`src/rtl/pong_pkg.sv`:
```
// Shared pong definitions: referee state encoding and the playfield
// geometry used by the ball mover, the LCD renderer and the referee.
package pong_pkg;

    typedef enum logic [2:0] {
        IDLE,
        SERVE,
        PLAY,
        SCORED,
        GAME_OVER
    } referee_state_t;

    localparam int PONG_LEFT_PADDLE_X  = 20;
    localparam int PONG_RIGHT_PADDLE_X = 220;
    localparam int PONG_PADDLE_WIDTH   = 5;
    localparam int PONG_PADDLE_LENGTH  = 40;
    localparam int PONG_BALL_SIZE      = 5;
    localparam int PONG_LEFT_GOAL_X    = 10;
    localparam int PONG_RIGHT_GOAL_X   = 230;
    localparam int PONG_WIN_SCORE      = 7;
    localparam int PONG_SERVE_DELAY    = 60;

    // Geometry compares run at this width so sums never wrap.
    localparam int PONG_CMP_W = 11;

endpackage

```
`src/rtl/ball_collision_referee_if.sv`:
```
// Referee bus: ball/paddle samples and frame/start controls in,
// direction commands, ball-mover reset, scores and match result out.
// master = game/testbench side, slave = referee side.
interface ball_collision_referee_if;

    logic       frameTick;
    logic       start;
    logic [7:0] ballXValue;
    logic [8:0] ballYValue;
    logic       ballDirection;
    logic [8:0] leftPaddleY;
    logic [8:0] rightPaddleY;
    logic       changeXDirection;
    logic [1:0] changeYDirection;
    logic       ballReset;
    logic [3:0] leftScore;
    logic [3:0] rightScore;
    logic       gameOver;
    logic       winner;

    modport master (
        output frameTick, start, ballXValue, ballYValue,
        output ballDirection, leftPaddleY, rightPaddleY,
        input  changeXDirection, changeYDirection, ballReset,
        input  leftScore, rightScore, gameOver, winner
    );

    modport slave (
        input  frameTick, start, ballXValue, ballYValue,
        input  ballDirection, leftPaddleY, rightPaddleY,
        output changeXDirection, changeYDirection, ballReset,
        output leftScore, rightScore, gameOver, winner
    );

endinterface

```
`src/rtl/paddle_hit_detect.sv`:
```
// Combinational ball/paddle overlap test and top/bottom half select.
// Ports: i_ball_x/i_ball_y ball corner, i_paddle_y paddle top,
// o_hit boxes overlap, o_top ball centre above paddle centre.
module paddle_hit_detect
    import pong_pkg::*;
#(
    parameter int PADDLE_X      = PONG_LEFT_PADDLE_X,
    parameter int PADDLE_WIDTH  = PONG_PADDLE_WIDTH,
    parameter int PADDLE_LENGTH = PONG_PADDLE_LENGTH,
    parameter int BALL_SIZE     = PONG_BALL_SIZE
) (
    input  logic [7:0] i_ball_x,
    input  logic [8:0] i_ball_y,
    input  logic [8:0] i_paddle_y,
    output logic       o_hit,
    output logic       o_top
);

    localparam logic [PONG_CMP_W-1:0] PX = PONG_CMP_W'(PADDLE_X);
    localparam logic [PONG_CMP_W-1:0] PW = PONG_CMP_W'(PADDLE_WIDTH);
    localparam logic [PONG_CMP_W-1:0] PL = PONG_CMP_W'(PADDLE_LENGTH);
    localparam logic [PONG_CMP_W-1:0] BS = PONG_CMP_W'(BALL_SIZE);

    logic [PONG_CMP_W-1:0] w_bx;
    logic [PONG_CMP_W-1:0] w_by;
    logic [PONG_CMP_W-1:0] w_py;
    logic                  w_x_ov;
    logic                  w_y_ov;

    assign w_bx = {3'd0, i_ball_x};
    assign w_by = {2'd0, i_ball_y};
    assign w_py = {2'd0, i_paddle_y};

    assign w_x_ov = (w_bx + BS >= PX) && (w_bx <= PX + PW);
    assign w_y_ov = (w_by + BS >= w_py) && (w_by <= w_py + PL);
    assign o_hit  = w_x_ov && w_y_ov;

    // Centres compared at double scale to stay in integers.
    assign o_top = ((w_by << 1) + BS) < ((w_py << 1) + PL);

endmodule

```
`src/rtl/ball_collision_referee.sv`:
```
// Pong referee: paddle hit commands, goal detection, serve delay,
// scores and match end. Ports: clock, reset (async, active low),
// bus (slave side of ball_collision_referee_if).
module ball_collision_referee
    import pong_pkg::*;
#(
    parameter int LEFT_PADDLE_X  = PONG_LEFT_PADDLE_X,
    parameter int RIGHT_PADDLE_X = PONG_RIGHT_PADDLE_X,
    parameter int PADDLE_WIDTH   = PONG_PADDLE_WIDTH,
    parameter int PADDLE_LENGTH  = PONG_PADDLE_LENGTH,
    parameter int BALL_SIZE      = PONG_BALL_SIZE,
    parameter int LEFT_GOAL_X    = PONG_LEFT_GOAL_X,
    parameter int RIGHT_GOAL_X   = PONG_RIGHT_GOAL_X,
    parameter int WIN_SCORE      = PONG_WIN_SCORE,
    parameter int SERVE_DELAY    = PONG_SERVE_DELAY
) (
    input logic                     clock,
    input logic                     reset,
    ball_collision_referee_if.slave bus
);

    localparam int CNT_W = 16;
    localparam logic [PONG_CMP_W-1:0] L_GOAL = PONG_CMP_W'(LEFT_GOAL_X);
    localparam logic [PONG_CMP_W-1:0] R_GOAL = PONG_CMP_W'(RIGHT_GOAL_X);
    localparam logic [3:0] WIN = 4'(WIN_SCORE);
    localparam logic [CNT_W-1:0] SERVE_LAST = CNT_W'(SERVE_DELAY - 1);

    referee_state_t   r_state;
    referee_state_t   w_next;
    logic [CNT_W-1:0] r_serve_cnt;
    logic [CNT_W-1:0] w_serve_cnt;
    logic [3:0]       r_left_score;
    logic [3:0]       r_right_score;
    logic [3:0]       w_left_score;
    logic [3:0]       w_right_score;
    logic             r_lockout;
    logic             r_lock_dir;
    logic             w_lockout;
    logic             w_lock_dir;
    logic             r_chg_x;
    logic [1:0]       r_chg_y;
    logic             r_ball_reset;
    logic             r_game_over;
    logic             r_winner;
    logic             w_winner;

    logic [PONG_CMP_W-1:0] w_x;
    logic w_dir;
    logic w_goal_right;
    logic w_goal_left;
    logic w_ov_left;
    logic w_ov_right;
    logic w_top_left;
    logic w_top_right;
    logic w_hit_left;
    logic w_hit_right;
    logic w_hit;
    logic w_top;

    paddle_hit_detect #(
        .PADDLE_X      (LEFT_PADDLE_X),
        .PADDLE_WIDTH  (PADDLE_WIDTH),
        .PADDLE_LENGTH (PADDLE_LENGTH),
        .BALL_SIZE     (BALL_SIZE)
    ) u_left (
        .i_ball_x   (bus.ballXValue),
        .i_ball_y   (bus.ballYValue),
        .i_paddle_y (bus.leftPaddleY),
        .o_hit      (w_ov_left),
        .o_top      (w_top_left)
    );

    paddle_hit_detect #(
        .PADDLE_X      (RIGHT_PADDLE_X),
        .PADDLE_WIDTH  (PADDLE_WIDTH),
        .PADDLE_LENGTH (PADDLE_LENGTH),
        .BALL_SIZE     (BALL_SIZE)
    ) u_right (
        .i_ball_x   (bus.ballXValue),
        .i_ball_y   (bus.ballYValue),
        .i_paddle_y (bus.rightPaddleY),
        .o_hit      (w_ov_right),
        .o_top      (w_top_right)
    );

    assign w_x   = {3'd0, bus.ballXValue};
    assign w_dir = bus.ballDirection;

    // Goal named after the player who scores it.
    assign w_goal_right = !w_dir && (w_x < L_GOAL);
    assign w_goal_left  = w_dir && (w_x > R_GOAL);

    assign w_hit_left  = w_ov_left && !w_dir;
    assign w_hit_right = w_ov_right && w_dir;

    // A goal in the same sample beats a hit.
    assign w_hit = (r_state == PLAY) && !w_goal_right && !w_goal_left
                && !r_lockout && (w_hit_left || w_hit_right);
    assign w_top = w_hit_left ? w_top_left : w_top_right;

    always_comb begin
        w_next        = r_state;
        w_serve_cnt   = r_serve_cnt;
        w_left_score  = r_left_score;
        w_right_score = r_right_score;
        unique case (r_state)
            IDLE, GAME_OVER: begin
                if (bus.start) begin
                    w_next        = SERVE;
                    w_serve_cnt   = '0;
                    w_left_score  = 4'd0;
                    w_right_score = 4'd0;
                end
            end
            SERVE: begin
                if (bus.frameTick) begin
                    if (r_serve_cnt == SERVE_LAST) begin
                        w_next      = PLAY;
                        w_serve_cnt = '0;
                    end else begin
                        w_serve_cnt = r_serve_cnt + 1'b1;
                    end
                end
            end
            PLAY: begin
                if (w_goal_right) begin
                    w_next        = SCORED;
                    w_right_score = r_right_score + 4'd1;
                end else if (w_goal_left) begin
                    w_next       = SCORED;
                    w_left_score = r_left_score + 4'd1;
                end
            end
            SCORED: begin
                if (r_left_score == WIN || r_right_score == WIN) begin
                    w_next = GAME_OVER;
                end else begin
                    w_next = SERVE;
                end
            end
            default: w_next = IDLE;
        endcase
    end

    // Only the score just incremented can have reached WIN.
    always_comb begin
        w_winner = 1'b0;
        if (w_next == GAME_OVER) begin
            w_winner = (r_state == GAME_OVER) ? r_winner
                     : (r_left_score == WIN);
        end
    end

    // One pulse per reversal: re-armed only by a direction change.
    always_comb begin
        w_lockout  = r_lockout;
        w_lock_dir = r_lock_dir;
        if (w_hit) begin
            w_lockout  = 1'b1;
            w_lock_dir = w_dir;
        end else if (r_lockout && (w_dir != r_lock_dir)) begin
            w_lockout = 1'b0;
        end
    end

    always_ff @(posedge clock or negedge reset) begin
        if (!reset) begin
            r_state       <= IDLE;
            r_serve_cnt   <= '0;
            r_left_score  <= 4'd0;
            r_right_score <= 4'd0;
            r_lockout     <= 1'b0;
            r_lock_dir    <= 1'b0;
            r_chg_x       <= 1'b0;
            r_chg_y       <= 2'b00;
            r_ball_reset  <= 1'b1;
            r_game_over   <= 1'b0;
            r_winner      <= 1'b0;
        end else begin
            r_state       <= w_next;
            r_serve_cnt   <= w_serve_cnt;
            r_left_score  <= w_left_score;
            r_right_score <= w_right_score;
            r_lockout     <= w_lockout;
            r_lock_dir    <= w_lock_dir;
            r_chg_x       <= w_hit;
            r_chg_y       <= w_hit ? (w_top ? 2'b10 : 2'b01) : 2'b00;
            r_ball_reset  <= (w_next != PLAY);
            r_game_over   <= (w_next == GAME_OVER);
            r_winner      <= w_winner;
        end
    end

    assign bus.changeXDirection = r_chg_x;
    assign bus.changeYDirection = r_chg_y;
    assign bus.ballReset        = r_ball_reset;
    assign bus.leftScore        = r_left_score;
    assign bus.rightScore       = r_right_score;
    assign bus.gameOver         = r_game_over;
    assign bus.winner           = r_winner;

endmodule
```
`src/flat_wrapper.sv`:
```
// flat-port wrapper written by rule: the top's interface ports become plain ports
module ball_collision_referee_flat import pong_pkg::*;
#(
    parameter int LEFT_PADDLE_X  = PONG_LEFT_PADDLE_X,
    parameter int RIGHT_PADDLE_X = PONG_RIGHT_PADDLE_X,
    parameter int PADDLE_WIDTH   = PONG_PADDLE_WIDTH,
    parameter int PADDLE_LENGTH  = PONG_PADDLE_LENGTH,
    parameter int BALL_SIZE      = PONG_BALL_SIZE,
    parameter int LEFT_GOAL_X    = PONG_LEFT_GOAL_X,
    parameter int RIGHT_GOAL_X   = PONG_RIGHT_GOAL_X,
    parameter int WIN_SCORE      = PONG_WIN_SCORE,
    parameter int SERVE_DELAY    = PONG_SERVE_DELAY
)
  (clock, reset, bus_frameTick, bus_start, bus_ballXValue, bus_ballYValue, bus_ballDirection, bus_leftPaddleY, bus_rightPaddleY, bus_changeXDirection, bus_changeYDirection, bus_ballReset, bus_leftScore, bus_rightScore, bus_gameOver, bus_winner);
  ball_collision_referee_if bus_i ();
  input logic clock;
  input logic reset;
  input wire logic [$bits(bus_i.frameTick)-1:0] bus_frameTick;
  input wire logic [$bits(bus_i.start)-1:0] bus_start;
  input wire logic [$bits(bus_i.ballXValue)-1:0] bus_ballXValue;
  input wire logic [$bits(bus_i.ballYValue)-1:0] bus_ballYValue;
  input wire logic [$bits(bus_i.ballDirection)-1:0] bus_ballDirection;
  input wire logic [$bits(bus_i.leftPaddleY)-1:0] bus_leftPaddleY;
  input wire logic [$bits(bus_i.rightPaddleY)-1:0] bus_rightPaddleY;
  output wire logic [$bits(bus_i.changeXDirection)-1:0] bus_changeXDirection;
  output wire logic [$bits(bus_i.changeYDirection)-1:0] bus_changeYDirection;
  output wire logic [$bits(bus_i.ballReset)-1:0] bus_ballReset;
  output wire logic [$bits(bus_i.leftScore)-1:0] bus_leftScore;
  output wire logic [$bits(bus_i.rightScore)-1:0] bus_rightScore;
  output wire logic [$bits(bus_i.gameOver)-1:0] bus_gameOver;
  output wire logic [$bits(bus_i.winner)-1:0] bus_winner;
  assign bus_i.frameTick = bus_frameTick;
  assign bus_i.start = bus_start;
  assign bus_i.ballXValue = bus_ballXValue;
  assign bus_i.ballYValue = bus_ballYValue;
  assign bus_i.ballDirection = bus_ballDirection;
  assign bus_i.leftPaddleY = bus_leftPaddleY;
  assign bus_i.rightPaddleY = bus_rightPaddleY;
  assign bus_changeXDirection = bus_i.changeXDirection;
  assign bus_changeYDirection = bus_i.changeYDirection;
  assign bus_ballReset = bus_i.ballReset;
  assign bus_leftScore = bus_i.leftScore;
  assign bus_rightScore = bus_i.rightScore;
  assign bus_gameOver = bus_i.gameOver;
  assign bus_winner = bus_i.winner;
  ball_collision_referee #(.LEFT_PADDLE_X(LEFT_PADDLE_X), .RIGHT_PADDLE_X(RIGHT_PADDLE_X), .PADDLE_WIDTH(PADDLE_WIDTH), .PADDLE_LENGTH(PADDLE_LENGTH), .BALL_SIZE(BALL_SIZE), .LEFT_GOAL_X(LEFT_GOAL_X), .RIGHT_GOAL_X(RIGHT_GOAL_X), .WIN_SCORE(WIN_SCORE), .SERVE_DELAY(SERVE_DELAY)) u_core (.clock(clock), .reset(reset), .bus(bus_i));
endmodule
```
`config.mk`:
```
export PLATFORM = ihp-sg13g2
export DESIGN_NAME = ball_collision_referee_flat
export DESIGN_NICKNAME = d
export VERILOG_FILES = /design/src/rtl/pong_pkg.sv /design/src/rtl/ball_collision_referee_if.sv /design/src/rtl/paddle_hit_detect.sv /design/src/rtl/ball_collision_referee.sv /design/src/flat_wrapper.sv
export SDC_FILE = /design/constraint.sdc
export NUM_CORES = 1
export LEC_CHECK = 0
export BUFFER_PORTS_ARGS = -buffer_cell sg13g2_buf_2
export CORE_MARGIN = 22
export CORE_UTILIZATION = 55
export CTS_CLUSTER_SIZE = 7
export DETAILED_ROUTE_END_ITERATION = 12
export PLACE_DENSITY_LB_ADDON = 0.2
export SYNTH_ARGS = -nofsm -noshare
export SYNTH_HDL_FRONTEND = slang
export SYNTH_HIERARCHICAL = 1
export SYNTH_SLANG_ARGS = --single-unit
```
`constraint.sdc`:
```
create_clock -name clock -period 4.1 [get_ports clock]
set_clock_uncertainty 0.15 [all_clocks]
set_input_delay 0.41 -clock clock [delete_from_list [all_inputs] [get_ports clock]]
set_output_delay 0.41 -clock clock [all_outputs]
set_load 0.1 [all_outputs]
```
==> reports/results.ini, run 1 <==
[outcome]
status=complete, no violations

[drt]
drt-wirelength-per-cell_um=22.5
drcViolationCount=0
vias=4642
wl_metal4_um=860
vias_per_cell=6.65
drt_wl_total_mm=15.7
final_antenna_net_count=0
metal3RoutedLength_mm=6.73
drt_iter0_drc=374
drt-metal2-wl_mm=8.14
dr.pass1.iters=5

[logic_synthesis]
synth_comb_area_leader=simple AND/OR/NAND/NOR gates
muxShareOfSynthArea=0.0197
yosysUniqueCellTypes=36
syn_avg_cell_area_um2=12.0
synth-main-ff-cell=dfrbpq_1
synth-simple-area-share=0.353
synth_common_cells=86 x o21ai_1, 56 x nand2_1, 48 x a21oi_1
synth_area_um2=7380
ys_seq_area_frac=0.226
synth_compound_gate_area_share=0.271
yosys.area.top_type=dfrbpq_1
ys_seq_elements=34
synth.most_common_cell=o21ai_1
syn_nets=655
synthXorXnorAreaFrac=0.0551
synth.area.top_cells=dfrbpq_1 23%, o21ai_1 11%, a21oi_1 5.9%, nand2_1 5.5%, nor2_1 4.3%
postSynthCellCount=615
yosysWarnings=6
synth_top_area_frac=0.226

[global_route]
overflow=0
grt_pass1_wl_mm=26.0
grt.total_usage=0.0829
grt_pass1_vias=4501
grt_max_degree=9
antenna_found_initial=0

[placement]
dp_slack_ps=1490
dpl.hpwl_mm=12.8
portBuffers=53
gp_congestion=0.507
place_area_um2=7840

[setup_path]
worstPathRequired_ps=4060
endpoint=u_core/r_lock_dir
critPathMaxStageDelay_ps=180
cp_cell_sequence=buf_2 > buf_1 > buf_1 > buf_1 > a21oi_1 > o21ai_1 > a221oi_1 > a221oi_1 > nor4_1 > nor4_1 > nor2b_1 > a21oi_1 > or4_1 > nor2_2 > mux2_1
cp-end-kind=register
reg2reg_to=u_core/r_serve_cnt[15]
crit_path_start=bus_ballYValue[2]
path_max_fanout=8
critPathLaunchType=input port
crit_top_cell=buf_1
r2r_start=u_core/r_serve_cnt[0]
reg2reg_slack_ps=2680
ff2ff_path_depth=5
arrival_ps=2340
critPathKind=input port to register
cpMaxStageDelayCell=buf_1

[layout]
final_nets=734
syn_to_final_growth_pct=8.41
fin_area_um2=8000
layout-drive-gt1-share=0.107
num_antenna_cells=0

[power_and_ir_drop]
report.power.total_mw=0.918
max-vdd-ir-drop_mv=1.39
p_leak_nw=342
power_density_nw_per_um2=115

[sta]
fin_setup_tns_ps=0
slew_viol_final=0
worst_slack_ps=1720
timing_hold_violations_final=0
finalSetupViolCount=0
rsz0062_at_grt=false
drv_fanout=0
period_needed_ps=2380
max_slew.worst_pin.slew_ps=311
fin_crit_sh=0.581
slew_headroom=0.876
whs_ps=156
clock.fmax_ghz=0.419

[flow_run]
maxCapViolations=0

[clocking]
cts_max_path_buffers=2
root_buffer=buf_4
cts.sinks=34
cts_made_buffers=9
tritoncts=built
htreeDepth=3
ctsResizeCount=0
holdBufCountCts=0
post-cts-setup-buffers=0
clk_pin_slew_ps=40
clock_latency_ps=220

[floorplan]
die_area_um2=25600
rows=30
die_h_um=160
tap-cell-count=0
pin_count=54
die_x_um=160
core_region_area_um2=13100
start_util=0.563

[hold_path]
worstHoldPathType=register to register

## metal layers
metal   global-route usage  part of all wire  vias up
Metal5                   0           0.00083        -
Metal4             0.00693             0.055        2
Metal3               0.123              0.43      163
Metal2               0.214              0.52     2093
Metal1                   -                 -     2384
## how the worst min path moves through the flow
| stage | from | end | slack, ps | depth (start not counted) |
|---|---|---|---|---|
| floorplan | u_core/r_serve_cnt[0] | u_core/r_serve_cnt[0] | 140 | 1 |
| global placement | u_core/bus.winner | u_core/bus.winner | 140 | 2 |
| detailed placement | u_core/bus.rightScore[3] | u_core/bus.rightScore[3] | 150 | 2 |
| CTS | u_core/bus.rightScore[3] | u_core/bus.rightScore[3] | 160 | 2 |
| global route | u_core/r_lockout | u_core/r_lockout | 180 | 1 |
| finish | u_core/bus.winner | u_core/bus.winner | 160 | 2 |
## layout by cell type (no fill, tap or decap), types with 16 or more instances in the layout
cell	synthesis	layout
a21o_1	21	21
a21oi_1	48	48
a221oi_1	18	18
a22oi_1	17	17
and2_1	24	24
buf_1	16	50
buf_2	11	53
dfrbpq_1	34	34
inv_1	30	36
nand2_1	56	56
nand2b_1	24	24
nand3_1	31	31
nor2_1	44	44
nor3_1	16	16
o21ai_1	86	86
## layout make-up
cell class,count,area (µm²)
Inverter,31,171
Sequential cell,34,1670
Clock buffer,9,131
Timing Repair Buffer,103,844
Multi-Input combinational cell,515,5160
Fill cell,780,5120
Clock inverter,6,32.7
## kinds of logic (layout without fill, tap and decap cells)
logic type / after synthesis / after routing
xor gates and xnor gates: 28 / 28
DFF: 34 / 34
AOI/OAI and AO/OA: 195 / 195
buffers and inverters: 66 / 149
and+or+nand+nor: 284 / 284
muxes: 8 / 8
## worst max-delay path, delay by kind of cell
kind	cells	cell delay (ps)
simple gates	5	640
buf+inv	4	620
compound gates	5	480
mux	1	170
## power breakdown
part / switching (mW) / internal, mW / total [mW]
combinational: 0.146 / 0.102 / 0.247
clock: 0.0786 / 0.0846 / 0.163
sequential: 0.0196 / 0.488 / 0.508
total: 0.244 / 0.674 / 0.918
## through the flow
| step | std cells | util |
|---|---|---|
| after global routing | 698 | 0.610 |
| after CTS | 698 | 0.610 |
| after global placement | 683 | 0.598 |
| after floorplan | 615 | - |
| after detailed placement | 683 | 0.598 |
| final | 698 | 0.610 |
## sequential cells by signal (all words and copies together) (netlist names), 2 cells and up
signal / cells
u_core/bus.rightScore: 4
u_core/bus.leftScore: 4
u_core/r_serve_cnt: 16
u_core/bus.changeYDirection: 2
u_core/r_state: 2
Power figures use the tool's default switching activity.
==> inputs of run 2 (changes only) <==
Clock period 4.1 ns to 2.22 ns, I/O delays scaled along.
==> run 2 against run 1 <==
Net effect: sequential share of layout area fell by 0.20 points; non-clock buffer count is 9 higher; via count up 0.28%; first-iteration DRC count down 28%; combinational power increased by 87%; core utilization up 0.59 points; clock-buffer cell count is the same; sequential power increased by 84%; wire length grew 0.77%; clock power rose by 88%; power grew 86%; worst hold slack worse by 74 ps.
==> reports/results.ini, run 2 (synthesized netlist as in run 1, its figures left out) <==
[layout]
final_nets=743  ; +1.2%
final_common_cell=o21ai_1
regMostFlops=u_core/r_serve_cnt
syn_to_final_growth_pct=9.46
final_cells=707  ; +1.3%
num_antenna_cells=0  ; unchanged
final_cell_mix=86 x o21ai_1, 60 x buf_2, 56 x nand2_1
layout-drive-gt1-share=0.116  ; +0.00853
largest_reg_flops=16  ; unchanged

[drt]
drcViolationCount=0  ; unchanged
vias=4655  ; +0.28%
final_antenna_net_count=0  ; unchanged
dr.pass1.iters=5  ; unchanged
drt-wirelength-per-cell_um=22.4  ; -0.51%
drt_iter0_drc=269  ; -28%
drt_wl_total_mm=15.9  ; +0.77%
vias_per_cell=6.58  ; -1.0%

[setup_path]
reg2reg_to=u_core/r_serve_cnt[15]
cp-end-kind=register
cpMaxStageDelayCell=or4_1
crit_buf_inv=2  ; -2
worstPathRequired_ps=2180  ; -1880 ps
arrival_ps=1910  ; -430 ps
critPathLaunchType=input port
reg2reg_slack_ps=780  ; -1900 ps
r2r_start=u_core/r_serve_cnt[0]
crit_family=simple AND/OR/NAND/NOR gates
critPathKind=input port to register
cp_cell_sequence=buf_2 > buf_2 > a21o_1 > nand2_1 > a21oi_1 > o21ai_1 > a221oi_1 > nor4_1 > nor4_1 > nor2b_1 > a21oi_1 > or4_1 > nor2_2 > mux2_1
path_max_fanout=8  ; unchanged
critPathMaxStageDelay_ps=190  ; about the same
ff2ff_path_depth=5  ; unchanged

[outcome]
status=complete, no violations

[hold_path]
worstHoldPathType=input port to asynchronous set/reset pin

[floorplan]
pin_count=54  ; unchanged
die_x_um=160  ; unchanged
rows=30  ; unchanged
die_h_um=160  ; unchanged
start_util=0.563  ; unchanged
die_area_um2=25600  ; unchanged
core_region_area_um2=13100  ; unchanged
tap-cell-count=0  ; unchanged

[sta]
drv_fanout=0  ; unchanged
fin_setup_tns_ps=0  ; unchanged
timing_hold_violations_final=0  ; unchanged
slew_viol_final=0  ; unchanged
fin_crit_sh=0.882
finalSetupViolCount=0  ; unchanged
period_needed_ps=1960
max_slew.worst_pin.slew_ps=294  ; -17.6 ps
slew_headroom=0.883  ; +0.00701
rsz0062_at_grt=false
clock.fmax_ghz=0.511
whs_ps=82.7  ; -73.7 ps

[flow_run]
maxCapViolations=0  ; unchanged

[global_route]
busiest_layer=Metal2
grt_max_degree=9  ; unchanged
metal4_usage=0.00480  ; -0.00213
grt.total_usage=0.0829  ; about the same
grt_pass1_wl_mm=26.3  ; +1.1%
metal2_usage=0.212  ; -0.00124
grt_util_metal3=0.125  ; +0.00271
antenna_found_initial=0  ; unchanged
grt_pass1_vias=4512  ; +0.24%
overflow=0  ; unchanged

[clocking]
tritoncts=built
clock_latency_ps=220  ; about the same
htreeDepth=3  ; unchanged
root_buffer=buf_4
post-cts-setup-buffers=0  ; unchanged
holdBufCountCts=0  ; unchanged
cts_max_path_buffers=2  ; unchanged
ctsResizeCount=0  ; unchanged
cts.sinks=34  ; unchanged
clk_pin_slew_ps=40  ; about the same
cts_made_buffers=9  ; unchanged

[power_and_ir_drop]
power_density_nw_per_um2=211  ; +84%
report.power.total_mw=1.70  ; +86%
p_leak_nw=344  ; +0.55%
max-vdd-ir-drop_mv=4.45  ; +220%

[placement]
dp.cells=692  ; +1.3%
portBuffers=53  ; unchanged
dpl.hpwl_mm=12.9  ; +0.81%
gp_congestion=0.504  ; -0.75%

## run 2: cell types whose count changed in the layout (fill, tap and decap cells not counted), sizes merged
cell | before | now
buf | 112 | 121
## run 2: stage by stage
step / utilization / cell area, µm² / worst slack (ps)
floorplan: - / 7380 / 304
global placement: 0.603 / 7920 / 116
detailed placement: 0.603 / 7920 / 51.6
CTS: 0.616 / 8080 / 289
global route: 0.616 / 8080 / 145
finish: 0.616 / 8080 / 262
## run 2: how the worst max path moves through the flow
stage / slack [ps] / depth (start not counted) / start / end
floorplan: 300 / 11 / bus_ballYValue[1] / u_core/r_lock_dir
global placement: 120 / 14 / bus_ballYValue[1] / u_core/r_lock_dir
detailed placement: 50 / 14 / bus_ballYValue[1] / u_core/r_lock_dir
CTS: 290 / 14 / bus_ballYValue[1] / u_core/r_lock_dir
global route: 140 / 13 / bus_ballYValue[1] / u_core/r_lock_dir
finish: 260 / 14 / bus_ballYValue[1] / u_core/r_lock_dir
## run 2: cell type report
cell class | instances | area [µm²]
Clock buffer | 9 | 131
Clock inverter | 6 | 32.7
Fill cell | 768 | 5040
Inverter | 31 | 171
Multi-Input combinational cell | 515 | 5160
Sequential cell | 34 | 1670
Timing Repair Buffer | 112 | 922
## run 2: worst register-to-register path: stages (launching register included)
cell and delay (ps):
dfrbpq_1 220, nand3_1 280, nor4_2 300, nand4_1 190, xor2_1 130, nor2_1 50
## run 2: metal layers
metal   share of wire  wire length, µm  vias up
Metal1              -                -     2401
Metal2           0.52             8200     2103
Metal3           0.43             6820      149
Metal4          0.052              823        2
Metal5        0.00082               13        -
## run 2: where the power goes
group,switching [mW],total [mW],internal [mW]
Combinational,0.270,0.461,0.191
Sequential,0.0362,0.937,0.901
Clock,0.150,0.307,0.157
==> inputs of run 3 (changes only) <==
--- a/config.mk
+++ b/config.mk
@@ -12,4 +12,5 @@
 export DETAILED_ROUTE_END_ITERATION = 12
 export PLACE_DENSITY_LB_ADDON = 0.2
+export RECOVER_POWER = 25
 export SYNTH_ARGS = -nofsm -noshare
 export SYNTH_HDL_FRONTEND = slang
==> constraint.sdc (replaced) <==
create_clock -name clock -period 2.22 [get_ports clock]
set_clock_uncertainty 0.15 [all_clocks]
set_input_delay 0.111 -clock clock [delete_from_list [all_inputs] [get_ports clock]]
set_output_delay 0.111 -clock clock [all_outputs]
set_load 0.1 [all_outputs]
==> run 3 against run 2 <==
Net effect: design area grew 0.38%; critical path type unchanged; first-iteration DRC count grew 18%; highest routed layer is now Metal4; clock power is essentially flat; cell count grew 0.14%.
==> reports/results.ini, run 3 (synthesized netlist as in run 1, its figures left out) <==
[layout]
final_cell_mix=86 x o21ai_1, 60 x buf_1, 56 x nand2_1
num_antenna_cells=0  ; unchanged
layout-drive-gt1-share=0.102  ; -0.0143
num-fill-cells=749  ; -2.5%
final_nets=744  ; +0.13%
regMostFlops=u_core/r_serve_cnt
largest_reg_flops=16  ; unchanged
syn_to_final_growth_pct=9.88
final_cells=708  ; +0.14%
final_common_cell=o21ai_1
fin_area_um2=8110  ; +0.38%
final_util=0.618  ; +0.00235

[global_route]
antenna_found_initial=0  ; unchanged
overflow=0  ; unchanged
grt_max_degree=9  ; unchanged
grt_pass1_wl_mm=26.2  ; -0.11%
grt_pass1_vias=4405  ; -2.4%
grt.total_usage=0.0833  ; +0.000386

[placement]
gp_congestion=0.503  ; about the same
portBuffers=53  ; unchanged
dpl.hpwl_mm=12.6  ; -2.0%
place_area_um2=7910  ; -0.11%
dp.cells=690  ; -0.29%
dp_slack_ps=133  ; +81.6 ps

[drt]
final_antenna_net_count=0  ; unchanged
drt_iter0_drc=318  ; +18%
vias_per_cell=6.60  ; +0.27%
drt-wirelength-per-cell_um=22.2  ; -1.2%
drcViolationCount=0  ; unchanged
dr.pass1.iters=4  ; -1
drt_wl_total_mm=15.7  ; -1.1%
vias=4674  ; +0.41%

[setup_path]
path_max_fanout=6  ; -2
crit_path_start=bus_ballYValue[0]
critPathKind=input port to register
cp_cell_sequence=buf_2 > buf_1 > a21o_1 > nand2_1 > a21oi_1 > o21ai_1 > a221oi_1 > nor4_1 > nor4_1 > nor2b_1 > a21oi_1 > or4_1 > nor2_2 > mux2_1
cp-end-kind=register
cpMaxStageDelayCell=or4_1
reg2reg_slack_ps=780  ; about the same
critPathMaxStageDelay_ps=180  ; about the same
arrival_ps=1840  ; -70 ps
critPathLaunchType=input port
r2r_start=u_core/r_serve_cnt[0]
worstPathRequired_ps=2180  ; about the same

[power_and_ir_drop]
intPower_mw=1.25  ; +0.18%
p_clk_frac=0.179  ; about the same
p_comb_frac=0.271  ; about the same
p_seq_frac=0.550  ; about the same
switchingPower_mw=0.454  ; -0.33%
p_leak_nw=344  ; about the same
max-vdd-ir-drop_mv=2.69  ; -40%
power_density_nw_per_um2=210  ; -0.34%
swShare=0.266  ; -0.000995
report.power.total_mw=1.71  ; about the same

[clocking]
clock_latency_ps=220  ; about the same
cts_made_buffers=9  ; unchanged
ctsResizeCount=0  ; unchanged
htreeDepth=3  ; unchanged
tritoncts=built
post-cts-setup-buffers=0  ; unchanged
clk_pin_slew_ps=40  ; about the same
cts.sinks=34  ; unchanged
root_buffer=buf_4
cts_max_path_buffers=2  ; unchanged

[sta]
fin_crit_sh=0.850  ; -0.0321
worst_slack_ps=334  ; +71.2 ps
clock.fmax_ghz=0.530  ; +3.8%
period_needed_ps=1890  ; -71.2 ps
fin_setup_tns_ps=0  ; unchanged
slew_headroom=0.824  ; -0.0588
whs_ps=6.70  ; -76.0 ps
rsz0062_at_grt=false
drv_fanout=0  ; unchanged
slew_viol_final=0  ; unchanged
timing_hold_violations_final=0  ; unchanged
max_slew.worst_pin.slew_ps=441  ; +147 ps
finalSetupViolCount=0  ; unchanged

[floorplan]
die_h_um=160  ; unchanged
rows=30  ; unchanged
start_util=0.563  ; unchanged
tap-cell-count=0  ; unchanged
die_area_um2=25600  ; unchanged
die_x_um=160  ; unchanged
pin_count=54  ; unchanged
core_region_area_um2=13100  ; unchanged

[hold_path]
min_from=bus_frameTick
worstHoldPathType=input port to register

[outcome]
status=complete, no violations

[flow_run]
maxCapViolations=0  ; unchanged

==> run 3: cell count changes in the layout (fill, tap and decap cells not counted), sizes merged <==
cell         change
buf              -2
dlygate4sd3      +3
==> run 3: power groups by stage <==
stage | Combinational, mW | Clock (mW) | Sequential [mW]
final | 0.462 | 0.306 | 0.938
after global placement | 0.438 | 0 | 0.945
after detailed placement | 0.451 | 0 | 0.948
after global routing | 0.510 | 0.338 | 0.944
after floorplan | 0.336 | 0 | 0.938
after CTS | 0.457 | 0.310 | 0.938
==> run 3: worst max-delay path: cells and delay by family <==
kind | cells | cell delay [ps]
buffers and inverters | 2 | 190
and+or+nand+nor | 6 | 770
AOI/OAI and AO/OA | 5 | 570
muxes | 1 | 180
==> run 3: cell type report <==
cell class | instances | area, µm² | area share
Clock buffer | 9 | 131 | 0.0161
Clock inverter | 6 | 32.7 | 0.00403
Inverter | 31 | 171 | 0.0210
Multi-Input combinational cell | 515 | 5160 | 0.636
Sequential cell | 34 | 1670 | 0.205
Timing Repair Buffer | 113 | 953 | 0.117
==> run 3: routing by layer <==
metal | routed length, µm | vias to the layer above | track usage
Metal2 | 8230 | 2133 | 0.219
Metal3 | 6800 | 140 | 0.125
Metal4 | 654 | 0 | 0.00124
Metal5 | 0 | - | 0
Metal1 | - | 2401 | -
==> run 3: worst paths after layout <==
| kind | endpoint | cells after the start |
|---|---|---|
| setup / recovery | u_core/r_lock_dir | 14 |
| hold / removal | u_core/r_state[0] | 3 |
| max in group asynchronous | u_core/bus.rightScore[1] | 4 |
| hold reg to reg | u_core/bus.winner | 2 |
| setup reg to reg | u_core/r_serve_cnt[15] | 5 |
| min in group asynchronous | u_core/r_serve_cnt[2] | 2 |
==> run 3: timing repair <==
item | in CTS | in global routing
hold buffers | 3 | 0
setup endpoints to repair | 0 | 0
hold endpoints to repair | 9 | 0
